`config.mk`:
```
export PLATFORM = asap7
export DESIGN_NAME = counter_mod10
export DESIGN_NICKNAME = d
export VERILOG_FILES = /design/src/rtl/counter_mod10.sv
export SDC_FILE = /design/constraint.sdc
export NUM_CORES = 1
export LEC_CHECK = 0
export BUFFER_PORTS_ARGS = -buffer_cell BUFx2_ASAP7_75t_R
export CAP_MARGIN = 20
export CORE_AREA = 1 1 5.1 5.3
export CORNER = TC
export DETAILED_ROUTE_END_ITERATION = 8
export DIE_AREA = 0 0 6.1 6.3
export PLACE_DENSITY_LB_ADDON = 0.1
export SYNTH_ARGS = -nofsm -noshare
export SYNTH_HDL_FRONTEND = slang
export SYNTH_SLANG_ARGS = --single-unit
```
`constraint.sdc`:
```
# times in ps, capacitances in fF
create_clock -name clk -period 170 [get_ports clk]
set_clock_uncertainty 5 [all_clocks]
set_input_delay 8.5 -clock clk [delete_from_list [all_inputs] [get_ports clk]]
set_output_delay 8.5 -clock clk [all_outputs]
set_load 1 [all_outputs]
```
`src/rtl/counter_mod10.sv`:
```
// One BCD down-counting digit for the microwave timer chain.
// Optional: define COUNTER_MOD10_ZERO_HOLD_EN to saturate at 0 instead of wrapping.
module counter_mod10 #(
  parameter int MODULUS = 10,
  parameter int WIDTH   = 4
) (
  input  logic             clk,
  input  logic             clear,
  input  logic             load,
  input  logic             enab,
  input  logic [WIDTH-1:0] numero,
  output logic [WIDTH-1:0] numero_saida,
  output logic             tc_saida,
  output logic             zero_saida
);

  localparam logic [WIDTH-1:0] TOP = WIDTH'(MODULUS - 1);

`ifdef COUNTER_MOD10_ZERO_HOLD_EN
  localparam logic [WIDTH-1:0] WRAP = '0;
`else
  localparam logic [WIDTH-1:0] WRAP = TOP;
`endif

  logic [WIDTH-1:0] count_q;
  logic [WIDTH-1:0] count_d;
  logic             at_zero;

  assign at_zero = (count_q == '0);

  // next count: load (clamped to the digit range) beats decrement
  always_comb begin
    count_d = count_q;
    if (!load) begin
      count_d = (numero > TOP) ? TOP : numero;
    end else if (enab) begin
      count_d = at_zero ? WRAP : count_q - WIDTH'(1);
    end
  end

  // count register, clear has top priority
  always_ff @(posedge clk) begin
    if (clear) begin
      count_q <= '0;
    end else begin
      count_q <= count_d;
    end
  end

  assign numero_saida = count_q;
  assign zero_saida   = at_zero;
  assign tc_saida     = enab & at_zero;

endmodule

```
==> impl_metrics.csv, run 1 <==
group,metric,value,unit
sta,report.final.setup_viol,5,
synth,synth_area_leader_cell,"DFFHQNx1",
synth,yosysWarnings,1,
synth,flop_and_latch_count_out_of_synthesis,4,
cells_and_area,layout-area-overhead-vs-synth,77.8,%
sta,finalHoldViolations,0,
routing,detail_route.drc_violations,0,
routing,detailedRoute.firstPassIterationCount,3,
place,port_buffers,13,
floorplan,die-width,6.10,um
floorplan,core,16.4,um^2
synth,postSynth.asyncResetShare,0,%
power_and_ir_drop,worst_vdd_drop,2.41,mV
cells_and_area,largest_register_ff_count,4,
hold_path,hold_path_class,"input pin to flip-flop",
critical_path,critPathMaxFanout,3,
run,max_cap_violations,0,
routing,drt-vias-per-instance,4.64,
synth,synth_common_cells,"7 x INVx1, 4 x DFFHQNx1, 3 x AND2x2, 3 x AO32x1, 2 x AND4x2",
place,gp_congestion,0.467,
routing,m3_wirelength,53,um
cells_and_area,fillers,90,
status,status,"finished with violations",
status,violated_checks,"negative setup slack",
power_and_ir_drop,power.density_cell_area,14400,mW/mm^2
synth,syn_area,3.94,um^2
critical_path,critical_path.startpoint_type,"flip-flop",
clock_network,htree_levels,1,
floorplan,initial_core_utilization,24.0,%
cells_and_area,area_of_combinational_cells_with_multiple_inputs,2.39,um^2
synth,synthMostInstantiatedCell,"INVx1",
synth,synth_top_cells_by_area,"DFFHQNx1 30%, AO32x1 8.9%, INVx1 7.8%, AND2x2 6.7%, AND4x2 5.9%",
critical_path,r2r_setup_slack,-15,ps
synth,synth_seq_area_share,29.6,%
critical_path,timing.rr.start,"numero_saida[0]",
critical_path,crit_path_end_kind,"flip-flop",
routing,wirelength,106,um
cells_and_area,postLayoutCellArea,7.00,um^2
sta,post_route_setup_tns,-56.9,ps
global_routing,first_global_vias,443,
clock_network,clock_slew_seen_by_the_registers_of_the_worst_setup_and_hold_paths,10,ps
cells_and_area,finalNetCount,68,
sta,slew_viol_final,0,
clock_network,cts_tree,"done",
floorplan,boundaryPins,14,
synth,synth.top_cell.area_share,29.6,%
critical_path,slowest_cell_on_crit_path,"DFFHQNx1",
synth,avgSynthCellArea,0.119,um^2
sta,rsz0062_at_grt,"yes",
global_routing,maximum_number_of_pins_on_one_net_before_global_route_repair,8,
routing,detail-route-antenna-nets,0,
synth,synthDistinctLibCells,19,
routing,vias,408,
routing,detailedRoute.firstIterationViolations,7,
power_and_ir_drop,leakagePower,5.95,nW
place,placement.cell_area,5.88,um^2
critical_path,slowest_delay,57,ps
global_routing,grt_residual_overflow,0,
clock_network,cts.path.max_buffers,2,
critical_path,critical_path_required,186,ps
sta,timing.fmax,5400,MHz
hold_path,worst_hold_path.endpoint,"numero_saida[1]",
routing,wire_per_inst,1.20,um
sta,slew_headroom,86.9,%
hold_path,min_path_cells,3,
cells_and_area,ff_latch_area,1.17,um^2
critical_path,ff2ff_path_depth,4,
routing,wl_m4,12,um
critical_path,critical_path_buf_inv_count,1,
global_routing,track_usage,4.00,%
clock_network,clk-insertion-delay-late,34,ps
synth,postSynthNetCount,41,
cells_and_area,insertedDiodeCount,0,
clock_network,clock_sinks,4,
critical_path,critical_path_cell_by_cell,"BUFx3 -> AND4x2 -> AND4x1 -> AO221x2",
global_routing,grt_pass1_wl,184,um
routing,detail_route.wirelength.m2,34,um
hold_path,timing.hold.worst.start,"numero[1]",
place,detailedPlacementHpwl,85.9,um
critical_path,path_class,"flip-flop to flip-flop",
sta,min_period_over_period,109,%
sta,worst-slew-pin-transition,41.9,ps
sta,timing.final.crit_period,185,ps
sta,fin_ws,-15.3,ps
critical_path,path_delay_family,"simple AND/OR/NAND/NOR gates",
critical_path,r2r_end,"numero_saida[3]",
synth,synth-main-ff-cell,"DFFHQNx1",
floorplan,die_ht,6.30,um
synth,netlist_instances,33,
critical_path,cp_data_arrival_time,201,ps
clock_network,numCtsBuffers,3,
cells_and_area,drive_gt1_share,63.8,%
floorplan,fp-row-count,15,
floorplan,dieArea,38.4,um^2
clock_network,ctsRootBufferMaster,"BUFx2",
cells in the final DEF (no fill, tap or decap), types with 2 or more instances in the layout:
master    instances
AND2x2            3
AND4x2            2
AO32x1            3
BUFx2            15
BUFx3             9
BUFx6f            2
DFFHQNx1          4
INVx1             7
cells by family (layout without fill, tap and decap cells):
family	count (synthesis)	count (layout)	share of synthesized area (%)
and+or+nand+nor	11	11	28.5
buffers and inverters	9	34	13.0
AOI/OAI and AO/OA	8	8	24.8
DFF	4	4	29.6
xor gates and xnor gates	1	1	4.07
through the flow:
stage                     utilization (%)  total power [mW]  hold WS (ps)  std cells  setup WS [ps]
after CTS                            42.1             0.100          10.3         88          -15.2
after detailed placement             35.8            0.0640          34.6         78          -15.8
after floorplan                         -            0.0523          13.9         33          -10.6
after global routing                 42.7             0.105          10.8         88          -20.6
final                                42.7             0.101          10.4         88          -15.3
after global placement               35.8            0.0640          33.6         78          -12.9
worst max path at each step:
stage	depth (start not counted)	from	end	slack, ps
after floorplan	4	numero_saida[0]	numero_saida[3]	-11
after global placement	3	numero_saida[1]	numero_saida[3]	-13
after detailed placement	3	numero_saida[1]	numero_saida[3]	-16
after CTS	3	numero_saida[0]	tc_saida	-15
after global routing	3	numero_saida[0]	tc_saida	-21
final	4	numero_saida[0]	numero_saida[3]	-15
report_power, final:
| part | total (mW) | leakage (nW) | internal (mW) | switching, mW |
|---|---|---|---|---|
| sequential | 0.0326 | 0.902 | 0.0311 | 0.00154 |
| combinational | 0.0396 | 4.84 | 0.0236 | 0.0160 |
| clock | 0.0287 | 0.205 | 0.0177 | 0.0110 |
| total | 0.101 | 5.95 | 0.0724 | 0.0285 |
what timing repair did:
item	in CTS	in global routing
setup buffers	6	0
endpoints found under the hold margin	1	0
endpoints found under the setup margin	5	6
hold buffers	1	0
pin swaps	5	1
gates resized for setup	5	3
layer usage:
metal	vias to the layer above	share of wire, %	global-route usage, %
M6	0	0	0
M2	191	32	7.38
M3	36	50	7.40
M1	168	-	-
M7	-	0	0
M5	0	6.6	2.61
M4	13	11	2.41
tightest hold or removal path: stages:
cell,delay (ps)
BUFx2,16
AO32x1,18
AO32x1,19
cell type report:
type	instances	share of cell area, %
Clock buffer	3	3.13
Inverter	8	5.63
Multi-Input combinational cell	20	34.2
Sequential cell	4	16.7
Tap cell	30	12.5
Timing Repair Buffer	23	27.9
Power figures use the tool's default switching activity.
==> inputs of run 2 (changes only) <==
clock period = 230 ps   (was 170 ps; I/O delays follow)
==> impl_metrics.csv, run 2 (synthesis results as in run 1) <==
group,metric,value,unit
critical_path,critical_path_buf_inv_count,2,
power_and_ir_drop,share_seq_of_total_power,37.4,%
routing,wire_per_inst,1.08,um
critical_path,critPathMaxFanout,4,
critical_path,crit_path_start,"numero_saida[0]",
power_and_ir_drop,power_switching,0.0188,mW
clock_network,cts.path.max_buffers,2,
cells_and_area,area_of_combinational_cells_with_multiple_inputs,2.26,um^2
place,port_buffers,13,
cells_and_area,layout.core_utilization,36.5,%
sta,rsz0062_at_grt,"no",
power_and_ir_drop,power.share.clock,31.9,%
power_and_ir_drop,worst_vdd_drop,1.63,mV
sta,report.final.setup_viol,0,
floorplan,dieArea,38.4,um^2
critical_path,path_delay_family,"flip-flops",
floorplan,boundaryPins,14,
cells_and_area,final_common_cell,"BUFx2",
floorplan,initial_core_utilization,24.0,%
routing,wirelength,86,um
place,gp_congestion,0.486,
cells_and_area,ff_latch_area,1.17,um^2
routing,detail-route-antenna-nets,0,
sta,timing.fmax,4480,MHz
routing,vias,351,
clock_network,htree_levels,1,
critical_path,crit_path_end_kind,"output port",
sta,min_period_over_period,97.0,%
routing,detailedRoute.firstIterationViolations,4,
critical_path,slowest_cell_on_crit_path,"DFFHQNx1",
critical_path,cp_data_arrival_time,207,ps
clock_network,ctsRootBufferMaster,"BUFx2",
critical_path,critical_path_cell_by_cell,"BUFx3 -> AND4x2 -> AND2x2 -> BUFx2",
sta,post_route_setup_tns,0,ps
clock_network,post_cts_hold_buffer_count,1,
sta,slew_viol_final,0,
cells_and_area,stdcell_count,80,
cells_and_area,insertedDiodeCount,0,
global_routing,maximum_number_of_pins_on_one_net_before_global_route_repair,8,
run,max_cap_violations,0,
clock_network,clock_sinks,4,
global_routing,first_global_vias,407,
sta,hold_ws,13.4,ps
critical_path,timing.rr.start,"numero_saida[0]",
floorplan,die-width,6.10,um
power_and_ir_drop,sw_frac_of_total,28.2,%
cells_and_area,finalNetCount,60,
cells_and_area,largest_register_ff_count,4,
global_routing,grt_pass1_wl,150,um
routing,detailedRoute.firstPassIterationCount,2,
power_and_ir_drop,power.share.combinational,30.7,%
hold_path,hold_path_class,"input pin to flip-flop",
routing,drt-vias-per-instance,4.39,
routing,wl_m4,15,um
clock_network,postCtsSetupBuffers,0,
clock_network,numCtsBuffers,3,
sta,worst-slew-pin-transition,49.8,ps
sta,timing.final.crit_period,223,ps
routing,detail_route.drc_violations,0,
routing,detail_route.wirelength.m2,29,um
cells_and_area,layout-area-overhead-vs-synth,52.2,%
critical_path,critical_path.startpoint_type,"flip-flop",
clock_network,cts_tree,"done",
routing,m3_wirelength,34,um
power_and_ir_drop,leakagePower,4.33,nW
clock_network,post_cts_resized,0,
place,detailedPlacementHpwl,77.7,um
critical_path,path_class,"flip-flop to output port",
critical_path,slowest_delay,65,ps
cells_and_area,drive_gt1_share,56.0,%
sta,finalHoldViolations,0,
critical_path,critical_path_required,214,ps
power_and_ir_drop,power_report.internal_total,0.0479,mW
global_routing,track_usage,3.19,%
global_routing,grt_residual_overflow,0,
floorplan,fp-row-count,15,
status,status,"finished, final reports clean",
sta,slew_headroom,84.4,%
cells_and_area,final_cell_mix,"17 x BUFx2, 7 x INVx1, 4 x DFFHQNx1",
clock_network,clock_slew_seen_by_the_registers_of_the_worst_setup_and_hold_paths,10,ps
clock_network,clk-insertion-delay-late,34,ps
power_and_ir_drop,power.density_cell_area,11100,mW/mm^2
place,placed_cells,76,
hold_path,timing.hold.worst.start,"numero[1]",
floorplan,die_ht,6.30,um
floorplan,core,16.4,um^2
cells_and_area,fillers,94,
## run 2: cell count changes in the layout (fill, tap and decap cells not counted), sizes merged
| cell | delta |
|---|---|
| BUF | -8 |
## run 2: worst reg2reg max path, stage by stage (launching register included)
cell and delay (ps):
DFFHQNx1 64, BUFx3 32, NAND3x1 17, AO22x1 26, AO32x1 25
## run 2: final timing paths
path / endpoint / slack, ps / depth (start not counted)
worst max-delay path: tc_saida / 7 / 4
worst max register to register: numero_saida[2] / 47 / 4
worst min register to register: numero_saida[3] / 82 / 2
worst min-delay path: numero_saida[1] / 13 / 3
## run 2: layer usage
| metal | global-route usage [%] | vias to the layer above | part of all wire [%] |
|---|---|---|---|
| M7 | 0 | - | 0 |
| M5 | 1.85 | 0 | 5.8 |
| M4 | 4.01 | 6 | 17 |
| M3 | 5.04 | 24 | 40 |
| M1 | - | 153 | - |
| M2 | 5.32 | 168 | 34 |
| M6 | 0 | 0 | 0 |
## run 2: area by class of cell
class | count | area share, %
timing repair buffer | 15 | 18.5
sequential | 4 | 19.5
tap | 30 | 14.6
multi-input combinational | 20 | 37.7
inverter | 8 | 6.08
clock buffer | 3 | 3.65
## run 2: per-stage QoR
| step | power (mW) | setup slack [ps] | instance area (um^2) |
|---|---|---|---|
| finish | 0.0667 | 6.93 | 5.99 |
| global route | 0.0689 | 1.08 | 5.99 |
| CTS | 0.0671 | 5.70 | 5.99 |
| detailed placement | 0.0458 | 42.4 | 5.70 |
| global placement | 0.0459 | 43.3 | 5.70 |
| floorplan | 0.0387 | 48.9 | 3.94 |
## run 2: power groups by stage
stage          logic, mW  clock network [mW]  registers [mW]
6_report          0.0205              0.0212          0.0250
5_1_grt           0.0217              0.0221          0.0251
4_1_cts           0.0207              0.0214          0.0250
3_5_place_dp      0.0204                   0          0.0254
3_3_place_gp      0.0205                   0          0.0254
2_1_floorplan     0.0140                   0          0.0247
==> inputs of run 3 (changes only) <==
BUFFER_PORTS_ARGS = default   (was -buffer_cell BUFx2_ASAP7_75t_R)
DONT_BUFFER_PORTS = 1   (was default)
==> impl_metrics.csv, run 3 (synthesis results as in run 1) <==
group,metric,value,unit
sta,post_route_setup_tns,0,ps
hold_path,timing.hold.worst.start,"clear",
power_and_ir_drop,worst_vdd_drop,1.66,mV
clock_network,cts_tree,"done",
critical_path,critical_path_cell_by_cell,"BUFx3 -> AND4x2 -> AND2x2",
critical_path,timing.rr.start,"numero_saida[1]",
floorplan,boundaryPins,14,
run,max_cap_violations,0,
sta,report.final.setup_viol,0,
status,status,"finished, final reports clean",
routing,detailedRoute.firstIterationViolations,6,
power_and_ir_drop,finalPower,0.0620,mW
critical_path,critPathMaxFanout,5,
cells_and_area,area_of_combinational_cells_with_multiple_inputs,2.26,um^2
routing,detail_route.drc_violations,0,
critical_path,slowest_cell_on_crit_path,"DFFHQNx1",
floorplan,core,16.4,um^2
power_and_ir_drop,leakagePower,3.67,nW
critical_path,critical_path.startpoint_type,"flip-flop",
critical_path,slowest_delay,54,ps
sta,timing.final.crit_period,199,ps
place,placement.cell_area,4.75,um^2
global_routing,grt_residual_overflow,0,
cells_and_area,fillers,85,
cells_and_area,ff_latch_area,1.17,um^2
sta,slew_viol_final,0,
floorplan,die_ht,6.30,um
cells_and_area,final_cell_mix,"8 x BUFx2, 7 x INVx1, 4 x DFFHQNx1",
sta,rsz0062_at_grt,"no",
sta,slew_headroom,83.8,%
clock_network,postCtsSetupBuffers,0,
floorplan,die-width,6.10,um
cells_and_area,drive_gt1_share,46.3,%
power_and_ir_drop,power.density_cell_area,11600,mW/mm^2
sta,fin_ws,30.9,ps
hold_path,hold_path_class,"input pin to flip-flop",
routing,wirelength,89,um
floorplan,fp-row-count,15,
place,gp_congestion,0.487,
critical_path,cp_data_arrival_time,183,ps
critical_path,path_delay_family,"simple AND/OR/NAND/NOR gates",
cells_and_area,final_common_cell,"BUFx2",
place,detailedPlace.worstSlack,42.7,ps
global_routing,first_global_vias,367,
clock_network,cts.path.max_buffers,2,
cells_and_area,finalNetCount,51,
global_routing,track_usage,3.29,%
floorplan,initial_core_utilization,24.0,%
routing,wire_per_inst,1.25,um
critical_path,crit_path_end_kind,"output port",
routing,drt-vias-per-instance,4.77,
global_routing,maximum_number_of_pins_on_one_net_before_global_route_repair,8,
critical_path,path_class,"flip-flop to output port",
routing,vias,339,
clock_network,ctsRootBufferMaster,"BUFx2",
place,port_buffers,0,
critical_path,critical_path_required,214,ps
sta,timing.fmax,5020,MHz
place,detailedPlacementHpwl,77.8,um
global_routing,grt_pass1_wl,149,um
cells_and_area,postLayoutCellArea,5.34,um^2
clock_network,clk-insertion-delay-late,34,ps
routing,detailedRoute.firstPassIterationCount,2,
critical_path,critical_path_buf_inv_count,1,
floorplan,dieArea,38.4,um^2
clock_network,htree_levels,1,
sta,min_period_over_period,86.6,%
clock_network,numCtsBuffers,3,
cells_and_area,layout-area-overhead-vs-synth,35.5,%
clock_network,clock_sinks,4,
critical_path,crit_path_start,"numero_saida[0]",
routing,detail-route-antenna-nets,0,
sta,finalHoldViolations,0,
cells_and_area,insertedDiodeCount,0,
sta,worst-slew-pin-transition,51.8,ps
cells_and_area,largest_register_ff_count,4,
clock_network,clock_slew_seen_by_the_registers_of_the_worst_setup_and_hold_paths,10,ps
cells_and_area,layout.core_utilization,32.5,%
run 3: cell types whose count changed in the layout (fill, tap and decap cells not counted), sizes merged:
cell  previous run  this run
BUF             18         9
run 3: worst register-to-register path, stage delays in order (launching register included):
cell      delay [ps]
DFFHQNx1          68
AND4x2            45
AO22x1            25
AO32x1            24
BUFx2             18
run 3: metrics by stage:
| step | std cells | hold WS [ps] |
|---|---|---|
| final | 71 | 6.20 |
| after detailed placement | 63 | 17.9 |
| after global placement | 63 | 17.8 |
| after CTS | 71 | 6.17 |
| after global routing | 71 | 5.65 |
| after floorplan | 33 | 16.9 |
run 3: layer usage:
| metal | routed length, um | up-vias | global-route usage [%] |
|---|---|---|---|
| M3 | 39 | 29 | 5.13 |
| M5 | 6 | 0 | 2.29 |
| M7 | 0 | - | 0 |
| M1 | - | 135 | - |
| M4 | 16 | 8 | 3.78 |
| M6 | 0 | 0 | 0 |
| M2 | 27 | 167 | 5.53 |
run 3: final timing paths:
check	end	slack, ps	cells after the start
worst max-delay path	tc_saida	31	3
worst min-delay path	numero_saida[3]	6	2
worst max register to register	numero_saida[2]	34	4
worst min register to register	numero_saida[3]	82	2
run 3: where the power goes:
| group | leakage (nW) | total (mW) | internal (mW) | switching [mW] |
|---|---|---|---|---|
| Sequential | 0.902 | 0.0246 | 0.0230 | 0.00163 |
| Combinational | 2.56 | 0.0163 | 0.00890 | 0.00743 |
| Clock | 0.205 | 0.0211 | 0.0131 | 0.00800 |
| Total | 3.67 | 0.0620 | 0.0450 | 0.0171 |
run 3: area by class of cell:
type                       instances  area share [%]
multi-input combinational         20            42.3
sequential                         4            21.9
tap                               30            16.4
timing repair buffer               6            8.47
inverter                           8            6.83
clock buffer                       3            4.10
run 3: what timing repair did:
item,4_1_cts,5_1_grt
endpoints found under the setup margin,0,0
resized for setup,0,0
hold endpoints to repair,4,0
hold buffers,5,0
